This design was run with modified .lib files in place of the original ASAP7 PDK's. Gate delays, capacitances and power were changed (see the excerpt below), so these are not the results of the original ASAP7. The PDK's .lef, .gds and wire RC files are unchanged.

==> config.mk <==
export PLATFORM = asap7
export DESIGN_NAME = acc_dequant_expand
export DESIGN_NICKNAME = d
export VERILOG_FILES = /design/src/rtl/acc_dequant_expand.sv
export SDC_FILE = /design/constraint.sdc
export NUM_CORES = 2
export LEC_CHECK = 0
export ABC_AREA = 1
export BUFFER_PORTS_ARGS = -buffer_cell BUFx2_ASAP7_75t_R
export CAP_MARGIN = 10
export CORE_ASPECT_RATIO = 0.7
export CORE_MARGIN = 2
export CORE_UTILIZATION = 45
export CORNER = TC
export CTS_BUF_LIST = BUFx2_ASAP7_75t_R
export DETAILED_ROUTE_END_ITERATION = 10
export PLACE_DENSITY = 0.77
export SETUP_SLACK_MARGIN = 5.0
export SLEW_MARGIN = 20
export SYNTH_ARGS = -nofsm -noshare
export SYNTH_HDL_FRONTEND = slang
export SYNTH_SLANG_ARGS = --single-unit
export TC_NLDM_LIB_FILES = /design/modified/asap7sc7p5t_AO_RVT_TT_nldm_211120.lib /design/modified/asap7sc7p5t_INVBUF_RVT_TT_nldm_220122.lib /design/modified/asap7sc7p5t_OA_RVT_TT_nldm_211120.lib /design/modified/asap7sc7p5t_SIMPLE_RVT_TT_nldm_211120.lib /design/modified/asap7sc7p5t_SEQ_RVT_TT_nldm_220123.lib
==> constraint.sdc <==
# times in ps, capacitances in fF
create_clock -name aclk -period 840 [get_ports aclk]
set_input_delay 42 -clock aclk [delete_from_list [all_inputs] [get_ports aclk]]
set_output_delay 42 -clock aclk [all_outputs]
set_load 1 [all_outputs]
==> src/rtl/acc_dequant_expand.sv <==
// INT16 -> INT32 stream rescaler: multiply, round-shift, saturate.
// Three-stage pipeline with a global stall and a per-pixel channel counter.
module acc_dequant_expand #(
    parameter int NUM_CHANNELS = 64,
    parameter int IN_WIDTH     = 16,
    parameter int OUT_WIDTH    = 32,
    parameter int SHIFT        = 8
) (
    input  logic                        aclk,
    input  logic                        areset,
    input  logic                        in_valid,
    output logic                        in_ready,
    input  logic signed [IN_WIDTH-1:0]  in_data,
    input  logic                        in_last,
    input  logic [31:0]                 multiplier,
    output logic                        out_valid,
    input  logic                        out_ready,
    output logic signed [OUT_WIDTH-1:0] out_data,
    output logic                        out_last,
    output logic                        err_last_misalign
);

    localparam int PW = IN_WIDTH + 33;
    localparam int CW = (NUM_CHANNELS > 1) ? $clog2(NUM_CHANNELS) : 1;
    localparam logic [CW-1:0] LAST_CH = CW'(NUM_CHANNELS - 1);
    localparam logic signed [PW-1:0] RND_BIAS = PW'(64'd1 << (SHIFT - 1));
    localparam logic signed [PW-1:0] SAT_MAX =
        {{(PW-OUT_WIDTH+1){1'b0}}, {(OUT_WIDTH-1){1'b1}}};
    localparam logic signed [PW-1:0] SAT_MIN = ~SAT_MAX;

    logic                        w_en;
    logic                        w_accept;
    logic                        w_ch_wrap;
    logic                        w_beat_last;
    logic signed [PW-1:0]        w_prod;
    logic signed [PW-1:0]        w_rnd;
    logic signed [OUT_WIDTH-1:0] w_sat;

    logic                        r_s1_vld;
    logic                        r_s1_last;
    logic signed [PW-1:0]        r_s1_prod;
    logic                        r_s2_vld;
    logic                        r_s2_last;
    logic signed [PW-1:0]        r_s2_rnd;
    logic                        r_out_vld;
    logic                        r_out_last;
    logic signed [OUT_WIDTH-1:0] r_out_data;
    logic [CW-1:0]               r_ch_cnt;
    logic                        r_err;

    assign w_en        = !r_out_vld || out_ready;
    assign w_accept    = in_valid && w_en;
    assign w_ch_wrap   = (r_ch_cnt == LAST_CH);
    assign w_beat_last = in_last && w_ch_wrap;

    // Zero-extend the multiplier so it is treated as unsigned in a signed product.
    assign w_prod = $signed(in_data) * $signed({1'b0, multiplier});
    assign w_rnd  = (r_s1_prod + RND_BIAS) >>> SHIFT;

    always_comb begin
        w_sat = r_s2_rnd[OUT_WIDTH-1:0];
        if (r_s2_rnd > SAT_MAX) begin
            w_sat = SAT_MAX[OUT_WIDTH-1:0];
        end else if (r_s2_rnd < SAT_MIN) begin
            w_sat = SAT_MIN[OUT_WIDTH-1:0];
        end
    end

    always_ff @(posedge aclk or posedge areset) begin
        if (areset) begin
            r_s1_vld   <= 1'b0;
            r_s1_last  <= 1'b0;
            r_s1_prod  <= '0;
            r_s2_vld   <= 1'b0;
            r_s2_last  <= 1'b0;
            r_s2_rnd   <= '0;
            r_out_vld  <= 1'b0;
            r_out_last <= 1'b0;
            r_out_data <= '0;
        end else if (w_en) begin
            r_s1_vld   <= w_accept;
            r_s1_last  <= w_beat_last;
            r_s1_prod  <= w_prod;
            r_s2_vld   <= r_s1_vld;
            r_s2_last  <= r_s1_last;
            r_s2_rnd   <= w_rnd;
            r_out_vld  <= r_s2_vld;
            r_out_last <= r_s2_last;
            r_out_data <= w_sat;
        end
    end

    // A misplaced in_last flags an error but never resyncs the counter.
    always_ff @(posedge aclk or posedge areset) begin
        if (areset) begin
            r_ch_cnt <= '0;
            r_err    <= 1'b0;
        end else if (w_accept) begin
            r_ch_cnt <= w_ch_wrap ? '0 : r_ch_cnt + CW'(1);
            if (in_last && !w_ch_wrap) begin
                r_err <= 1'b1;
            end
        end
    end

    assign in_ready          = w_en;
    assign out_valid         = r_out_vld;
    assign out_last          = r_out_last;
    assign out_data          = r_out_data;
    assign err_last_misalign = r_err;

endmodule

==> asap7_excerpts/config.mk <==
# Excerpt of asap7/config.mk
# A value set with ?= is a default, which the design's own settings replace.
export DONT_USE_CELLS          = *x1p*_ASAP7* *xp*_ASAP7*
export DONT_USE_CELLS          += SDF* ICG*
export IO_PLACER_H             ?= M4
export IO_PLACER_V             ?= M5
export MIN_ROUTING_LAYER       ?= M2
export MIN_CLK_ROUTING_LAYER   ?= M4
export MAX_ROUTING_LAYER       ?= M7
==> asap7_excerpts/tech.lef <==
# Excerpt of asap7/lef/asap7_tech_1x_201209.lef
LAYER M2
  TYPE ROUTING ;
  DIRECTION HORIZONTAL ;
  WIDTH 0.018 ;
  PITCH 0.045 0.036 ;
END M2
LAYER M3
  TYPE ROUTING ;
  DIRECTION VERTICAL ;
  PITCH 0.036 ;
  WIDTH 0.018 ;
END M3
LAYER M4
  TYPE ROUTING ;
  DIRECTION HORIZONTAL ;
  PITCH 0.048 ;
  WIDTH 0.024 ;
END M4
LAYER M5
  TYPE ROUTING ;
  DIRECTION VERTICAL ;
  PITCH 0.048 ;
  WIDTH 0.024 ;
END M5
LAYER M6
  TYPE ROUTING ;
  DIRECTION HORIZONTAL ;
  PITCH 0.064 ;
  WIDTH 0.032 ;
END M6
LAYER M7
  TYPE ROUTING ;
  DIRECTION VERTICAL ;
  PITCH 0.064 ;
  WIDTH 0.032 ;
  TYPE ROUTING ;
  DIRECTION VERTICAL ;
END M7
# Excerpt of asap7/lef/asap7sc7p5t_28_R_1x_220121a.lef
SITE asap7sc7p5t
  CLASS CORE ;
  SIZE 0.054 BY 0.270 ;
END asap7sc7p5t
==> asap7_excerpts/setRC.tcl <==
# Excerpt of asap7/setRC.tcl
# Resistance in kohm and capacitance in fF, per um of wire. Final timing uses extracted values instead.
set_layer_rc -layer M2 -resistance 4.62311E-02 -capacitance 1.84542E-01
set_layer_rc -layer M3 -resistance 3.63251E-02 -capacitance 1.53955E-01
set_layer_rc -layer M4 -resistance 2.03083E-02 -capacitance 1.89434E-01
set_layer_rc -layer M5 -resistance 1.93005E-02 -capacitance 1.71593E-01
set_layer_rc -layer M6 -resistance 1.18619E-02 -capacitance 1.76146E-01
set_layer_rc -layer M7 -resistance 1.25311E-02 -capacitance 1.47030E-01
set_wire_rc -signal -resistance 3.23151E-02 -capacitance 1.73323E-01
set_wire_rc -clock -resistance 5.13971E-02 -capacitance 1.44549E-01
==> asap7_excerpts/modified/cells.lib <==
/* modified .lib (not the original values) */
/* An excerpt, not the whole library; the values are the modified ones that the flow read. Cells:
   for some kinds of gate, the type with the most instances after synthesis. It also covers part of
   the worst setup path after synthesis. Delay tables are given for some arcs of that path, cut to
   the rows and columns near its slews and loads. Where several tables fit an arc's edges, the
   slowest sets its delay; tables that set no delay on this path are left out. The other tables are
   samples, cut to their first index points. Units and nominal conditions, the same in each file,
   are given once. Everything else is left out. */
/* /design/modified/asap7sc7p5t_AO_RVT_TT_nldm_211120.lib (modified) */
library (asap7sc7p5t_AO_RVT_TT_nldm_211120) {
  delay_model : table_lookup;
  capacitive_load_unit (1,ff);
  leakage_power_unit : "1pW";
  time_unit : "1ps";
  voltage_unit : "1V";
  input_threshold_pct_fall : 50;
  input_threshold_pct_rise : 50;
  nom_voltage : 0.7;
  output_threshold_pct_fall : 50;
  output_threshold_pct_rise : 50;
  slew_lower_threshold_pct_fall : 10;
  slew_lower_threshold_pct_rise : 10;
  slew_upper_threshold_pct_fall : 90;
  slew_upper_threshold_pct_rise : 90;
  lu_table_template (delay_template_7x7_x1) {
    variable_1 : input_net_transition;
    variable_2 : total_output_net_capacitance;
  }
  cell (AO21x1_ASAP7_75t_R) {
    area : 0.08748;
    leakage_power () {
      value : 274.213;
    }
    pin (Y) {
      direction : output;
      function : "(A1 * A2) + (B)";
    }
    pin (A1) {
      direction : input;
      capacitance : 0.639429;
    }
    pin (A2) {
      direction : input;
      capacitance : 0.655523;
    }
    pin (B) {
      direction : input;
      capacitance : 0.656348;
    }
  }
  cell (AOI21x1_ASAP7_75t_R) {
    area : 0.11664;
    pin (Y) {
      direction : output;
      function : "(!A1 * !B) + (!A2 * !B)";
      timing () {
        related_pin : "A1";
        timing_sense : negative_unate;
        timing_type : combinational;
        cell_fall (delay_template_7x7_x1) {
          index_1 ("10, 20, 40");
          index_2 ("1.44, 2.88, 5.76");
          values ( \
            "10.6282, 14.4303, 21.916", \
            "13.5374, 17.4907, 24.9028", \
            "17.6377, 22.8013, 31.1486" \
          );
        }
      }
    }
    pin (A1) {
      direction : input;
      capacitance : 1.2794;
    }
    pin (A2) {
      direction : input;
      capacitance : 1.10778;
    }
    pin (B) {
      direction : input;
      capacitance : 1.30453;
    }
  }
}
/* /design/modified/asap7sc7p5t_INVBUF_RVT_TT_nldm_220122.lib (modified) */
library (asap7sc7p5t_INVBUF_RVT_TT_nldm_211120) {
  lu_table_template (delay_template_7x7_x1) {
    variable_1 : input_net_transition;
    variable_2 : total_output_net_capacitance;
  }
  cell (BUFx2_ASAP7_75t_R) {
    area : 0.0729;
    leakage_power () {
      value : 190.996;
    }
    pin (Y) {
      direction : output;
      function : "A";
      timing () {
        related_pin : "A";
        timing_sense : positive_unate;
        timing_type : combinational;
        cell_fall (delay_template_7x7_x1) {
          index_1 ("5, 10, 20, 40, 80");
          index_2 ("5.76, 11.52");
          values ( \
            "31.0654, 42.2921", \
            "33.0462, 44.2735", \
            "37.138, 48.4836", \
            "44.8986, 56.1711", \
            "55.7969, 67.1911" \
          );
        }
      }
    }
    pin (A) {
      direction : input;
      capacitance : 0.774705;
    }
  }
  cell (INVx1_ASAP7_75t_R) {
    area : 0.04374;
    leakage_power () {
      value : 78.7846;
    }
    pin (Y) {
      direction : output;
      function : "!A";
      timing () {
        related_pin : "A";
        timing_sense : negative_unate;
        timing_type : combinational;
        cell_rise (delay_template_7x7_x1) {
          index_1 ("20, 40, 80");
          index_2 ("1.44, 2.88, 5.76, 11.52");
          values ( \
            "13.5891, 18.8365, 28.8872, 48.9872", \
            "18.4218, 25.1301, 35.5661, 55.6366", \
            "25.0297, 34.4792, 48.3444, 69.3783" \
          );
        }
      }
    }
    pin (A) {
      direction : input;
      capacitance : 0.737714;
    }
  }
}
/* /design/modified/asap7sc7p5t_OA_RVT_TT_nldm_211120.lib (modified) */
library (asap7sc7p5t_OA_RVT_TT_nldm_211120) {
  lu_table_template (delay_template_7x7_x1) {
    variable_1 : input_net_transition;
    variable_2 : total_output_net_capacitance;
  }
  cell (OAI21x1_ASAP7_75t_R) {
    area : 0.11664;
    leakage_power () {
      value : 161.098;
    }
    pin (Y) {
      direction : output;
      function : "(!A1 * !A2) + (!B)";
      timing () {
        related_pin : "A2";
        timing_sense : negative_unate;
        timing_type : combinational;
        cell_rise (delay_template_7x7_x1) {
          index_1 ("10, 20, 40");
          index_2 ("0.72, 1.44, 2.88, 5.76");
          values ( \
            "10.7556, 13.3721, 18.5685, 28.8581", \
            "13.0256, 15.832, 21.0276, 31.3262", \
            "16.3492, 19.6989, 25.6756, 36.2432" \
          );
        }
      }
    }
    pin (A1) {
      direction : input;
      capacitance : 1.0679;
    }
    pin (A2) {
      direction : input;
      capacitance : 0.914397;
    }
    pin (B) {
      direction : input;
      capacitance : 1.20066;
    }
  }
}
/* /design/modified/asap7sc7p5t_SIMPLE_RVT_TT_nldm_211120.lib (modified) */
library (asap7sc7p5t_SIMPLE_RVT_TT_nldm_211120) {
  lu_table_template (delay_template_7x7_x1) {
    variable_1 : input_net_transition;
    variable_2 : total_output_net_capacitance;
  }
  power_lut_template (power_template_7x7_x1) {
    variable_1 : input_transition_time;
    variable_2 : total_output_net_capacitance;
  }
  cell (AND2x2_ASAP7_75t_R) {
    area : 0.08748;
    leakage_power () {
      value : 199.215;
    }
    pin (Y) {
      direction : output;
      function : "(A * B)";
      timing () {
        related_pin : "A";
        timing_sense : positive_unate;
        timing_type : combinational;
        cell_fall (delay_template_7x7_x1) {
          index_1 ("20, 40");
          index_2 ("2.88, 5.76");
          values ( \
            "27.3902, 32.4562", \
            "33.8512, 38.967" \
          );
        }
      }
      internal_power () {
        related_pin : "B";
        rise_power (power_template_7x7_x1) {
          index_1 ("5, 10");
          index_2 ("1.44, 2.88, 5.76");
          values ( \
            "0.152334, 0.159231, 0.166293", \
            "0.149392, 0.156213, 0.163436" \
          );
        }
      }
    }
    pin (A) {
      direction : input;
      capacitance : 0.63799;
    }
    pin (B) {
      direction : input;
      capacitance : 0.694745;
    }
  }
  cell (FAx1_ASAP7_75t_R) {
    area : 0.20412;
    leakage_power () {
      value : 373.453;
    }
    pin (CON) {
      direction : output;
      function : "(!A * !B) + (!A * !CI) + (!B * !CI)";
      internal_power () {
        related_pin : "CI";
        when : "(!A * B)";
        rise_power (power_template_7x7_x1) {
          index_1 ("5, 10, 20");
          index_2 ("0.72, 1.44");
          values ( \
            "0.208552, 0.209362", \
            "0.207077, 0.20779", \
            "0.202576, 0.204738" \
          );
        }
      }
    }
    pin (SN) {
      direction : output;
      function : "(A * B * !CI) + (A * !B * CI) + (!A * B * CI) + (!A * !B * !CI)";
      timing () {
        related_pin : "CI";
        timing_sense : non_unate;
        timing_type : combinational;
        cell_fall (delay_template_7x7_x1) {
          index_1 ("10, 20, 40");
          index_2 ("1.44, 2.88, 5.76");
          values ( \
            "57.5179, 87.6939, 147.56", \
            "60.7147, 91.2965, 151.004", \
            "67.6608, 98.2037, 157.711" \
          );
        }
      }
    }
    pin (A) {
      direction : input;
      capacitance : 2.66736;
    }
    pin (B) {
      direction : input;
      capacitance : 2.9152;
    }
    pin (CI) {
      direction : input;
      capacitance : 2.18191;
    }
  }
  cell (NAND2x1_ASAP7_75t_R) {
    area : 0.08748;
    leakage_power () {
      value : 100.359;
    }
    pin (Y) {
      direction : output;
      function : "(!A) + (!B)";
      timing () {
        related_pin : "A";
        timing_sense : negative_unate;
        timing_type : combinational;
        cell_rise (delay_template_7x7_x1) {
          index_1 ("5, 10");
          index_2 ("0.72, 1.44");
          values ( \
            "13.9053, 17.8773", \
            "16.2039, 20.3064" \
          );
        }
      }
    }
    pin (A) {
      direction : input;
      capacitance : 1.17832;
    }
    pin (B) {
      direction : input;
      capacitance : 1.17849;
    }
  }
  cell (NOR2x1_ASAP7_75t_R) {
    area : 0.08748;
    leakage_power () {
      value : 91.0897;
    }
    pin (Y) {
      direction : output;
      function : "(!A * !B)";
    }
    pin (A) {
      direction : input;
      capacitance : 1.1816;
    }
    pin (B) {
      direction : input;
      capacitance : 1.20027;
    }
  }
  cell (NOR2x2_ASAP7_75t_R) {
    area : 0.1458;
    pin (Y) {
      direction : output;
      function : "(!A * !B)";
      timing () {
        related_pin : "B";
        timing_sense : negative_unate;
        timing_type : combinational;
        cell_rise (delay_template_7x7_x1) {
          index_1 ("20, 40");
          index_2 ("1.44, 2.88");
          values ( \
            "14.6653, 18.8918", \
            "18.6708, 24.1849" \
          );
        }
      }
    }
    pin (A) {
      direction : input;
      capacitance : 2.27833;
    }
    pin (B) {
      direction : input;
      capacitance : 2.41998;
    }
  }
  cell (OR3x1_ASAP7_75t_R) {
    area : 0.08748;
    leakage_power () {
      value : 189.67;
    }
    pin (Y) {
      direction : output;
      function : "(A) + (B) + (C)";
      timing () {
        related_pin : "A";
        timing_sense : positive_unate;
        timing_type : combinational;
        cell_rise (delay_template_7x7_x1) {
          index_1 ("5, 10");
          index_2 ("0.72, 1.44, 2.88");
          values ( \
            "12.9056, 15.874, 21.5153", \
            "14.531, 17.4939, 23.144" \
          );
        }
      }
    }
    pin (A) {
      direction : input;
      capacitance : 0.875433;
    }
    pin (B) {
      direction : input;
      capacitance : 0.818532;
    }
    pin (C) {
      direction : input;
      capacitance : 0.818955;
    }
  }
  cell (TIEHIx1_ASAP7_75t_R) {
    area : 0.04374;
    leakage_power () {
      value : 1.80628;
    }
    pin (H) {
      direction : output;
      function : "1";
    }
  }
  cell (XOR2x2_ASAP7_75t_R) {
    area : 0.16038;
    leakage_power () {
      value : 287.154;
    }
    pin (Y) {
      direction : output;
      function : "(A * !B) + (!A * B)";
      timing () {
        related_pin : "B";
        timing_sense : negative_unate;
        timing_type : combinational;
        when : "A";
        cell_rise (delay_template_7x7_x1) {
          index_1 ("40, 80");
          index_2 ("2.88, 5.76, 11.52");
          values ( \
            "47.9463, 54.5164, 66.4725", \
            "56.3475, 62.9126, 74.9226" \
          );
        }
      }
    }
    pin (A) {
      direction : input;
      capacitance : 1.01292;
    }
    pin (B) {
      direction : input;
      capacitance : 1.06923;
    }
  }
}
/* /design/modified/asap7sc7p5t_SEQ_RVT_TT_nldm_220123.lib (modified) */
library (asap7sc7p5t_SEQ_RVT_TT_nldm_220123) {
  lu_table_template (delay_template_7x7) {
    variable_1 : input_net_transition;
    variable_2 : total_output_net_capacitance;
  }
  power_lut_template (passive_power_template_7x1) {
    variable_1 : input_transition_time;
  }
  cell (DFFASRHQNx1_ASAP7_75t_R) {
    area : 0.37908;
    leakage_power () {
      value : 357.808;
    }
    pin (QN) {
      direction : output;
      function : "IQN";
      timing () {
        related_pin : "CLK";
        timing_sense : non_unate;
        timing_type : rising_edge;
        cell_rise (delay_template_7x7) {
          index_1 ("5, 10");
          index_2 ("0.72, 1.44");
          values ( \
            "52.8246, 58.1668", \
            "54.601, 59.9415" \
          );
        }
      }
    }
    pin (CLK) {
      direction : input;
      capacitance : 0.59714;
      internal_power () {
        when : "(!D * !RESETN * !SETN * !QN)";
        rise_power (passive_power_template_7x1) {
          index_1 ("5, 10");
          values ( \
            "0.336438, 0.332776" \
          );
        }
      }
    }
    pin (D) {
      direction : input;
      capacitance : 0.724566;
    }
    pin (RESETN) {
      direction : input;
      capacitance : 0.954329;
    }
    pin (SETN) {
      direction : input;
      capacitance : 1.39249;
    }
    ff (IQN,IQNN) {
      clear : "!SETN";
      clocked_on : "CLK";
      next_state : "!D";
      preset : "!RESETN";
    }
  }
}
# results with the modified .lib
# == Use of the excerpt's cells after synthesis ==
# synth_cell_usage
lib_cell,count,area_um2
INVx1,867,37.923
AND2x2,555,48.551
FAx1,412,84.097
AO21x1,162,14.172
XOR2x2,154,24.699
BUFx2,130,9.477
DFFASRHQNx1,128,48.522
NOR2x1,126,11.022
NAND2x1,79,6.911
OAI21x1,65,7.582
AOI21x1,51,5.949
OR3x1,26,2.274
NOR2x2,4,0.583
TIEHIx1,1,0.044
types not in the excerpt (26),254,29.014
all cells,3014,330.820

# == Slew, load and delay along the worst setup path after synthesis ==
# OpenSTA, ideal clock, no wires.
# synth_launch
kind,in2reg
input_arrival_ps,42.0
# synth_arcs
lib_cell,arc,edge_in_out,in_slew_ps,load_fF,cell_delay_ps
BUFx2,A to Y,fall to fall,0.0,7.39,32.3
BUFx2,A to Y,fall to fall,33.6,6.21,43.3
AND2x2,A to Y,fall to fall,29.6,2.92,30.5
FAx1,B to CON,fall to rise,14.5,2.91,45.5
FAx1,CON to SN,rise to fall,77.1,0.74,26.2
INVx1,A to Y,fall to rise,32.9,2.18,19.9
FAx1,CI to SN,rise to fall,24.0,2.18,77.9
FAx1,CI to CON,fall to rise,57.6,2.91,58.9
FAx1,CON to SN,rise to fall,84.1,2.18,40.6
FAx1,CI to CON,fall to rise,69.1,0.74,40.2
FAx1,CON to SN,rise to fall,54.7,0.74,22.7
INVx1,A to Y,fall to rise,43.8,2.91,26.2
FAx1,B to SN,rise to fall,31.3,0.74,50.0
INVx1,A to Y,fall to rise,31.0,2.91,22.4
FAx1,B to SN,rise to fall,28.5,2.26,81.0
XOR2x2,B to Y,fall to rise,59.1,2.98,52.2
AND2x2,A to Y,rise to rise,20.7,2.61,25.2
AND3x1,A to Y,rise to rise,16.2,1.26,26.7
AOI21x1,A1 to Y,rise to fall,16.9,1.83,13.7
OAI21x1,A2 to Y,fall to rise,17.6,3.14,21.4
AOI21x1,A2 to Y,rise to fall,32.4,3.33,19.7
NOR2x2,B to Y,fall to rise,26.1,2.31,18.7
NOR2x1,B to Y,rise to fall,22.6,1.65,19.2
XOR2x1,A to Y,fall to fall,21.4,0.91,27.8
OAI21x1,A2 to Y,fall to rise,15.9,0.72,12.1
# synth_path_end
arrival_ps,895.9
required_time_ps,811.0
slack_ps,-85.0

# results with the modified .lib
==> flow_metrics.env <==
export IMPL_cts_root_buf="BUFx2"
export IMPL_path_class="input pin to flip-flop"
export IMPL_grt_overflow=0
export IMPL_min_period_ps=813
export IMPL_start_util=0.456
export IMPL_ctsHtreeMaxLevel=4
export IMPL_max_clock_path_buffers=2
export IMPL_fmax_ghz=1.23
export IMPL_end_kind="flip-flop"
export IMPL_cts_clk_slew_worst_paths_ps=46
export IMPL_grt_pass1_vias=22000
export IMPL_syn_avg_cell_area_um2=0.110
export IMPL_rsz0062_at_grt="no"
export IMPL_synth_common_cells="INVx1 (867), AND2x2 (555), FAx1 (412)"
export IMPL_min_from="in_valid"
export IMPL_min_path_type="input pin to flip-flop"
export IMPL_dp_cells=3541
export IMPL_cts_sinks=128
export IMPL_grt_max_degree=95
export IMPL_syn_to_final_growth_pct=11.5
export IMPL_layout_nets=3849
export IMPL_first_iter_violations=692
export IMPL_ios=89
export IMPL_ys_types=40
export IMPL_synth_area_leader_cell="FAx1"
export IMPL_drt_first_pass_iters=4
export IMPL_m3_length_mm=2.99
export IMPL_dr_wl_m4_mm=1.02
export IMPL_coreArea_um2=725
export IMPL_yosysWarnings=1
export IMPL_maxSlewViolCount=0
export IMPL_placed_cell_area_um2=361
export IMPL_synth_seq_cells=128
export IMPL_timing_final_crit_share=0.968
export IMPL_grt_first_pass_wirelength_mm=10.9
export IMPL_drc=0
export IMPL_r2r_start="r_s1_prod[7]"
export IMPL_ant_nets=0
export IMPL_async_reset_ff_frac=1.00
export IMPL_wl_per_cell_um=1.83
export IMPL_cts_buffers=17
export IMPL_final_cells=3604
export IMPL_row_count=83
export IMPL_crit_fanout=22
export IMPL_synth_flop_cell="DFFASRHQNx1"
export IMPL_synth_top_area_share=0.254
export IMPL_drt_vias_per_instance=6.51
export IMPL_maxCapViolCount=0
export IMPL_fin_setup_tns_ps=0
export IMPL_die_h_um=26.7
export IMPL_syn_inst=3014
export IMPL_num_antenna_cells=0
export IMPL_dp_hpwl_mm=5.74
export IMPL_slew_headroom=0.232
export IMPL_drt_m2_wl_mm=2.49
export IMPL_drive_above_1_share=0.347
export IMPL_die_w_um=36.4
export IMPL_final_util=0.509
export IMPL_syn_area_um2=331
export IMPL_num_vias=23500
export IMPL_grt_usage=0.0832
export IMPL_status="finished clean"
export IMPL_drt_wl_total_mm=6.59
export IMPL_hold_viol=0
export IMPL_finClkSkew_ps=9.18
export IMPL_ys_seq_area_frac=0.147
export IMPL_final_cell_area_um2=369
export IMPL_cp_startpoint="in_data[4]"
export IMPL_yosysMostFrequentCell="INVx1"
export IMPL_clk_latency_ps=114
export IMPL_crit_required_ps=924
export IMPL_dieArea_um2=972
export IMPL_numPortBuffers=88
export IMPL_gp_congestion=0.603
export IMPL_worstMarginPinSlew_ps=246
export IMPL_cts_tree="built"
export IMPL_start_kind="input pin"
export IMPL_yosys_top_cells_area="FAx1 (25%), AND2x2 (15%), DFFASRHQNx1 (15%)"
export IMPL_worstPathArrival_ps=897
export IMPL_finalSetupViolCount=0
==> what timing repair did <==
| item | in CTS | in global routing |
|---|---|---|
| endpoints found under the hold margin | 48 | 5 |
| resized for setup | 1 | 42 |
| endpoints found under the setup margin | 1 | 21 |
| cloned | 0 | 3 |
| hold buffers | 11 | 3 |
| pin swaps | 1 | 50 |
| setup buffers | 1 | 12 |
==> sequential cells by signal, summed over array words and instances (netlist names) <==
signal             cells
r_s1_prod             42
r_s2_rnd              41
out_data              32
r_ch_cnt               6
err_last_misalign      1
out_last               1
out_valid              1
r_s1_last              1
r_s1_vld               1
r_s2_last              1
r_s2_vld               1
==> placed cells by master (no fill, tap or decap), drive strengths merged, types with 3 or more instances in the layout <==
master / Yosys / layout
AO32: 36 / 36
XOR2: 164 / 164
XNOR2: 20 / 20
AO22: 3 / 3
AND5: 3 / 3
DFFASRHQN: 128 / 128
AND2: 560 / 560
NAND2: 79 / 79
OR3: 26 / 26
OA21: 16 / 16
AOI21: 51 / 51
AND3: 121 / 121
NOR2: 130 / 130
OAI21: 65 / 65
OAI22: 4 / 4
AOI221: 3 / 3
AO21: 168 / 168
AND4: 6 / 6
FA: 412 / 412
TIEHI: 1 / 128
INV: 872 / 886
BUF: 131 / 372
==> critical path: stages <==
cell     delay [ps]
BUFx2            27
BUFx6f           34
NAND2x2          33
FAx1             97
FAx1             69
INVx1            23
FAx1             50
INVx1            20
FAx1             62
INVx1            27
FAx1             51
INVx1            21
FAx1             68
BUFx3            35
XOR2x2           33
AO21x1           25
AO21x1           24
AO21x1           24
AND2x2           22
OR4x1            34
AO31x2           21
XOR2x2           26
OAI21x1          11
==> area by class of cell <==
cell class              instances  area, µm²
multi-input cells            1882        236
flip-flops and latches        128       48.5
clock buffers                  17       1.24
clock inverters                14      0.860
fillers                      3549        356
tie cells                     128       5.60
well taps                     208       6.07
inverters                     872       38.3
repair buffers                355       32.5
==> logic make-up after synthesis <==
logic type,synth area share
buffers and inverters,0.144
and+or+nand+nor,0.251
adders and majority gates,0.254
AOI/OAI and AO/OA,0.113
xor gates and xnor gates,0.0898
DFF,0.147
other,0.000132
==> worst paths after layout <==
path | endpoint | slack [ps] | cells past startpoint
worst max-delay path | r_s1_prod[45] | 27 | 23
worst min-delay path | r_ch_cnt[0] | 13 | 5
worst max register to register | r_s2_rnd[40] | 319 | 13
worst min register to register | r_s2_rnd[33] | 55 | 1
max in group asynchronous | r_s1_prod[39] | 653 | 9
min in group asynchronous | out_data[16] | 25 | 7
==> per-layer routing <==
layer | GRT usage | part of all wire | vias up
M1 | - | - | 8459
M2 | 0.225 | 0.38 | 13100
M3 | 0.151 | 0.45 | 1764
M4 | 0.0228 | 0.15 | 94
M5 | 0.00917 | 0.015 | 4
M6 | 0 | 0.00030 | 0
M7 | 0 | 0 | -
==> metrics by stage <==
step | hold WS (ps) | setup WS [ps]
5_1_grt | 5.54 | 0.00255
2_1_floorplan | 46.7 | -53.5
3_5_place_dp | 58.6 | -119
3_3_place_gp | 58.2 | -97.2
6_report | 13.3 | 26.6
4_1_cts | 1.52 | 11.7
Power is left out: the tool's default activity adds up to more than one toggle a clock period on the data nets, which glitch-free logic cannot reach.
